## src/rtl/approx_err_acc.sv

```systemverilog
// approx_err_acc: accumulates |A*B - result| statistics over a run of samples.
// Optional APPROX_ERR_SQ_EN adds sq_sum, the running sum of squared errors.
module approx_err_acc #(
  parameter int CNT_W = 24,
  parameter int SUM_W = 32 + CNT_W
) (
  input  logic             clk,
  input  logic             rst,
  input  logic             start,
  input  logic [CNT_W-1:0] sample_count,
  input  logic             in_valid,
  output logic             in_ready,
  input  logic [15:0]      A,
  input  logic [15:0]      B,
  input  logic [31:0]      result,
  output logic             busy,
  output logic             done,
  output logic [SUM_W-1:0] err_sum,
  output logic [31:0]      err_max,
  output logic [CNT_W-1:0] err_cnt
`ifdef APPROX_ERR_SQ_EN
  ,
  output logic [64+CNT_W-1:0] sq_sum
`endif
);

  typedef enum logic [1:0] {
    S_IDLE,
    S_RUN,
    S_DRAIN,
    S_DONE
  } state_t;

  state_t r_state;
  state_t w_next;

  logic [CNT_W-1:0] r_count;
  logic [CNT_W-1:0] r_acc;

  logic             r_v1;
  logic [31:0]      r_exact;
  logic [31:0]      r_res;
  logic             r_v2;
  logic [31:0]      r_err;

  logic [SUM_W-1:0] r_sum;
  logic [31:0]      r_max;
  logic [CNT_W-1:0] r_cnt;

  logic             w_start_ok;
  logic             w_accept;
  logic             w_last;
  logic [31:0]      w_exact;
  logic [31:0]      w_err;

  assign w_start_ok = start &&
    (r_state == S_IDLE || r_state == S_DONE);
  assign in_ready = (r_state == S_RUN) &&
    (r_acc < r_count);
  assign w_accept = in_valid && in_ready;
  assign w_last = w_accept &&
    (r_acc == r_count - CNT_W'(1));

  assign w_exact = {16'd0, A} * {16'd0, B};
  assign w_err = (r_exact >= r_res) ?
    (r_exact - r_res) : (r_res - r_exact);

  assign busy = (r_state == S_RUN) ||
    (r_state == S_DRAIN);
  assign done = (r_state == S_DONE);

  assign err_sum = r_sum;
  assign err_max = r_max;
  assign err_cnt = r_cnt;

  // State register.
  always_ff @(posedge clk or posedge rst) begin
    if (rst) r_state <= S_IDLE;
    else     r_state <= w_next;
  end

  // Next-state: drain finishes when the last sample leaves stage 2.
  always_comb begin
    w_next = r_state;
    unique case (r_state)
      S_IDLE, S_DONE: begin
        if (w_start_ok)
          w_next = (sample_count == '0) ?
            S_DONE : S_RUN;
      end
      S_RUN: begin
        if (w_last) w_next = S_DRAIN;
      end
      S_DRAIN: begin
        if (r_v2 && !r_v1) w_next = S_DONE;
      end
      default: w_next = S_IDLE;
    endcase
  end

  // Run length latch and accepted-sample counter.
  always_ff @(posedge clk or posedge rst) begin
    if (rst) begin
      r_count <= '0;
      r_acc   <= '0;
    end else if (w_start_ok) begin
      r_count <= sample_count;
      r_acc   <= '0;
    end else if (w_accept) begin
      r_acc <= r_acc + CNT_W'(1);
    end
  end

  // Stages 1 and 2: exact product, then absolute error.
  always_ff @(posedge clk or posedge rst) begin
    if (rst) begin
      r_v1    <= 1'b0;
      r_exact <= '0;
      r_res   <= '0;
      r_v2    <= 1'b0;
      r_err   <= '0;
    end else begin
      r_v1 <= w_accept;
      if (w_accept) begin
        r_exact <= w_exact;
        r_res   <= result;
      end
      r_v2 <= r_v1;
      if (r_v1) r_err <= w_err;
    end
  end

  // Stage 3: fold the error into the run statistics.
  always_ff @(posedge clk or posedge rst) begin
    if (rst) begin
      r_sum <= '0;
      r_max <= '0;
      r_cnt <= '0;
    end else if (w_start_ok) begin
      r_sum <= '0;
      r_max <= '0;
      r_cnt <= '0;
    end else if (r_v2) begin
      r_sum <= r_sum + SUM_W'(r_err);
      if (r_err > r_max) r_max <= r_err;
      if (r_err != '0) r_cnt <= r_cnt + CNT_W'(1);
    end
  end

`ifdef APPROX_ERR_SQ_EN
  logic [63:0]         w_sq;
  logic [64+CNT_W-1:0] r_sq;

  assign w_sq = {32'd0, r_err} * {32'd0, r_err};
  assign sq_sum = r_sq;

  // Stage 3 companion: squared-error accumulator.
  always_ff @(posedge clk or posedge rst) begin
    if (rst)             r_sq <= '0;
    else if (w_start_ok) r_sq <= '0;
    else if (r_v2)
      r_sq <= r_sq + (64+CNT_W)'(w_sq);
  end
`endif

endmodule

```

## config.mk

```make
export PLATFORM = ihp-sg13g2
export DESIGN_NAME = approx_err_acc
export DESIGN_NICKNAME = d
export VERILOG_FILES = /design/src/rtl/approx_err_acc.sv
export SDC_FILE = /design/constraint.sdc
export NUM_CORES = 2
export LEC_CHECK = 0
export ABC_AREA = 1
export ABC_CLOCK_PERIOD_IN_PS = 5600
export BUFFER_PORTS_ARGS = -buffer_cell sg13g2_buf_2
export CAP_MARGIN = 10
export CORE_MARGIN = 24
export CORE_UTILIZATION = 57
export DETAILED_ROUTE_END_ITERATION = 10
export HOLD_SLACK_MARGIN = 0.15
export PLACE_DENSITY = 0.76
export SLEW_MARGIN = 20
export SYNTH_ARGS = -nofsm -noshare
export SYNTH_HDL_FRONTEND = slang
export SYNTH_SLANG_ARGS = --single-unit
```

## constraint.sdc

```tcl
create_clock -name clk -period 5.6 [get_ports clk]
set_input_delay 1.12 -clock clk [delete_from_list [all_inputs] [get_ports clk]]
set_output_delay 1.12 -clock clk [all_outputs]
set_load 0.02 [all_outputs]
```

======== Word level (Yosys, flattened, before mapping) ========
Index checks and enable logic that the tools add are counted.
word-level totals
  flip-flop bits (word level) ............. 260
  input port bits ......................... 92
  output and inout bits ................... 115
  logic and storage cells ................. 63
cells by class
  $add $sub $neg .......................... 6
  multiply operators ...................... 1
  $lt $le $gt $ge ......................... 3
  equality and inequality tests ........... 7
  multiplexer cells ....................... 16
  reduce and logical (&&, ||, !) cells .... 19
operators with widths
  operator                                             number
  2-to-1 mux 32 bit                                    4
  2-to-1 mux 24 bit                                    5
  2-to-1 mux 56 bit                                    2
  subtractor 32 bit                                    2
  adder 56 x 32 -> 56 bit                              1
  adder 24 x 1 -> 24 bit (second input constant)       2
  greater-or-equal comparator 32 bit                   1
  > comparator 32 bit                                  1
  multiplier 16 x 16 -> 32 bit                         1
  nonzero test 32 bit                                  1
  == test 24 bit                                       1
  logical NOT 24 bit                                   1
  < comparator 24 bit                                  1
  subtractor 24 x 1 -> 24 bit (second input constant)  1
  2-to-1 mux 2 bit                                     4
  nonzero test 2 bit                                   4
  case mux 2 bit (3 select lines)                      1
  logical AND 1 bit                                    5
  == test 2 bit (second input constant)                2
  inequality test 2 bit (second input constant)        2
  AND reduction 2 bit                                  2
  AND reduction 3 bit                                  1
  == test 2 x 1 -> 1 bit (second input constant)       1
  logical NOT 2 bit                                    1
  other kinds (4)                                      5

======== Longest topological paths before layout ========
  word-level depth ........................ 6
  mapped depth ............................ 48
  gate-level depth less buffers ........... 46

======== Worst setup path after synthesis ========
Ideal clock, no wire load.
  kind .................................... input-to-reg
  from .................................... in A[3]
  to ...................................... reg r_exact[29]
  library setup time ...................... 0.117 ns
  arrival time ............................ 3.998 ns
  required time ........................... 5.483 ns
  setup slack ............................. 1.485 ns
  stages on the path ...................... 31
  path buffers ............................ 2
  cells stage by stage .................... buf_8 -> buf_8 -> nand2_1 -> xor2_1 -> xnor2_1 -> xor2_1 -> xor2_1 -> xnor2_1 -> xor2_1 -> xor2_1 -> xor2_1 -> xor2_1 -> xnor2_1 -> xor2_1 -> xor2_1 -> xnor2_1 -> nor2b_1 -> nand2_2 -> nand2_2 -> nand2_2 -> nand2_2 -> nand2_2 -> nand2_2 -> nand3_1 -> nand2_2 -> nand2_2 -> nand2_2 -> nand2_2 -> nand3_1 -> nand3_1 -> nand2_2
on the way
  word-level cells in the longest chain between the ends .. 1
ends and longest elaborated chain
  element                       RTL line  text
  start: declaration            13        input logic [15:0] A,
  multiplier 16 x 16 -> 32 bit  64        assign w_exact = {16'd0, A} * {16'd0, B};
  end signal: assignment        125       r_exact <= w_exact;
  end: declaration              41        logic [31:0] r_exact;
No other way between the ends.
A chain may end at the register's enable or synchronous reset.

======== Final worst setup path ========
  from .................................... in B[5]
  to ...................................... reg r_exact[30]
on the way
  word-level cells in the longest chain between the ends .. 1
ends and longest elaborated chain
  element                       RTL line  text
  start: declaration            14        input logic [15:0] B,
  multiplier 16 x 16 -> 32 bit  64
No other way between the ends.

==> impl_metrics.toml <==
[clock_network]
clkTransAtPathRegs_ns = 0.02
cts_tree = "done"
cts_resized = 0
ctsHoldBuffers = 0
cts.sinks = 260
cts_root_buffer = "buf_16"
cts-buffers-inserted = 42
clockBufferDepth = 3
clk_latency_ns = 0.27
htree_levels = 3
postCtsSetupBuffers = 0

[timing]
layout_worst_path_cycle_share_pct = 80.16
skew_ns = 0.007828
finalCriticalPeriod_ns = 4.489
finalSetupViolCount = 0
slew_violations = 0
worstMarginPinSlew_ns = 0.5740
fin_setup_tns_ns = 0
rsz0062_at_grt = "no"
clock.fmax_mhz = 222.8
slew_headroom_pct = 77.11
hold_viol_final = 0
drv_fanout = 0

[floorplan]
num_rows = 76
io_pins = 207
taps = 0
die_h_um = 340.1
die_w_um = 340.1
start_util_pct = 58.00
dieArea_mm2 = 0.1157
core_mm2 = 0.08384

[pwr]
leakagePower_nw = 2222
vdd_drop_max_mv = 18.03
power_density_mw_per_mm2 = 256.2

[synth]
synth-warning-count = 1
syn-num-nets = 4372
synth_seq_cells = 260
avgSynthCellArea_um2 = 11.36
ys_seq_area_share_pct = 26.19
synth_top_area_cell = "dfrbpq_1"
synth_top_area_share_pct = 26.19
syn_area_mm2 = 0.04863
syn_inst = 4280
synth.area.top_cells = "dfrbpq_1 (26%), nand2_1 (12%), nor2_1 (8.1%), xnor2_1 (7.6%), inv_1 (6.7%)"
synth.distinct_cells = 38

[grt]
grt_first_pass_wirelength_um = 150200
grt_max_degree = 9
globalRouteOverflowTotal = 0
antenna_found_initial = 0
grt_use_total_pct = 10.35
grt_pass1_vias = 25302

[finish]
area_delta_synth_final_pct = 6.451
final_cell_mix = "nand2_1 (777), inv_1 (599), nor2_1 (545)"
final_cells = 4523
drive_gt1_share_pct = 9.308
final_common_cell = "nand2_1"
nets = 4609
diodes = 0
fin_area_mm2 = 0.05176

[worst_setup_path]
crit_slowest_cell = "buf_1"
path_class = "in -> reg"
cp_max_fo = 8
crit_arrival_ns = 4.64
rrSetupSlack_ns = 2.04
cpPeakStageDelay_ns = 0.24
path_common_cell = "nand2_2"
r2r_cells = 40
critPathLaunch = "B[5]"
timing.rr.end = "err_sum[37]"
crit_buf_inv = 3
endpoint_kind = "flop"
crit_family = "simple AND/OR/NAND/NOR gates"
start_kind = "input port"
cp.required_ns = 5.75
rr_startpoint = "r_err[1]"
path_depth = 37

[outcome]
status = "finished clean"

[hold_path]
min_path_cells = 1
hold_end = "err_cnt[23]"
hold_start = "err_cnt[23]"
hold_class = "reg -> reg"

[placed_design]
dpl.cell_count = 4473
postPlaceCellArea_mm2 = 0.04953
place.gp.congestion = 0.5221
io_buffers = 206
place_hpwl_um = 79170

[route]
wirelength_um = 94190
ant_nets = 0
dr_total_vias = 25969
wl_per_cell_um = 20.82
drt_iter0_drc = 1262
via_per_inst = 5.742
first_pass_iters = 5
drc = 0

[job]
drv_cap = 0
## per-stage QoR
| step | hold WS (ns) | power, mW | setup slack [ns] | utilization [%] |
|---|---|---|---|---|
| after floorplan | 0.2016 | 10.01 | 1.485 | - |
| after global placement | 0.2782 | 11.21 | 0.9571 | 59.08 |
| after detailed placement | 0.2797 | 11.36 | 0.8461 | 59.08 |
| after CTS | 0.2883 | 13.26 | 1.149 | 61.74 |
| after global routing | 0.3111 | 14.35 | 0.6382 | 61.74 |
| final | 0.2882 | 13.26 | 1.111 | 61.74 |
## where the power goes
part | total (mW) | switching, mW | internal (mW)
logic | 7.69 | 4.56 | 3.13
registers | 3.70 | 0.381 | 3.32
clock network | 1.87 | 0.598 | 1.27
total | 13.3 | 5.54 | 7.72
## layout make-up
| type | instances | area [µm²] |
|---|---|---|
| clock buffer | 49 | 2223 |
| inverter | 614 | 3384 |
| sequential | 260 | 12740 |
| fill | 4827 | 32080 |
| timing repair buffer | 384 | 3161 |
| multi-input combinational | 3215 | 30250 |
| clock inverter | 1 | 10.89 |
## cell usage after synthesis
cell type / count
nand2_1: 777
inv_1: 600
nor2_1: 545
a21oi_1: 314
o21ai_1: 280
dfrbpq_1: 260
xnor2_1: 255
xor2_1: 198
nand3_1: 163
nand2_2: 124
buf_1: 112
nand2b_1: 103
nor2b_1: 89
nor3_1: 85
and2_1: 60
a21o_1: 47
buf_8: 34
nor4_1: 34
buf_2: 30
a22oi_1: 28
mux2_1: 24
nand4_1: 24
nand3b_1: 17
buf_4: 10
inv_2: 10
a21oi_2: 8
and3_1: 8
a221oi_1: 6
nor2_2: 6
or2_1: 6
buf_16: 5
nand2b_2: 5
inv_4: 4
nor2b_2: 4
nor3_2: 2
and4_1: 1
or2_2: 1
or3_1: 1
## worst max path at each step
stage	to	slack, ns
after CTS	r_exact[30]	1.15
after floorplan	r_exact[29]	1.48
after global placement	r_exact[30]	0.96
after global routing	r_exact[28]	0.64
after detailed placement	r_exact[30]	0.85
final	r_exact[30]	1.11
## routing by layer
| layer | vias to the layer above | global-route usage, % | wire length [µm] | part of all wire (%) |
|---|---|---|---|---|
| Metal5 | - | 0 | 7 | 0.0074 |
| Metal4 | 4 | 0.1310 | 3401 | 3.6 |
| Metal3 | 551 | 16.62 | 41110 | 44 |
| Metal2 | 11390 | 25.52 | 49670 | 53 |
| Metal1 | 14024 | - | - | - |
## flip-flops by register name (all words and copies together) (netlist names)
signal / count
err_cnt: 24
err_max: 32
err_sum: 56
r_acc: 24
r_count: 24
r_err: 32
r_exact: 32
r_res: 32
r_state: 2
r_v1: 1
r_v2: 1
## logic make-up (layout without fill, tap and decap cells)
logic type	after synthesis	in the layout	share of synthesized area (%)
multiplexers	24	24	0.8955
AND/OR/NAND/NOR	2055	2055	34.43
XOR/XNOR	453	453	13.52
AO/OA/AOI/OAI	683	683	13.35
flip-flops	260	260	26.19
buffers and inverters	805	1048	11.60
Note: power is estimated with default switching activity, not from simulation.
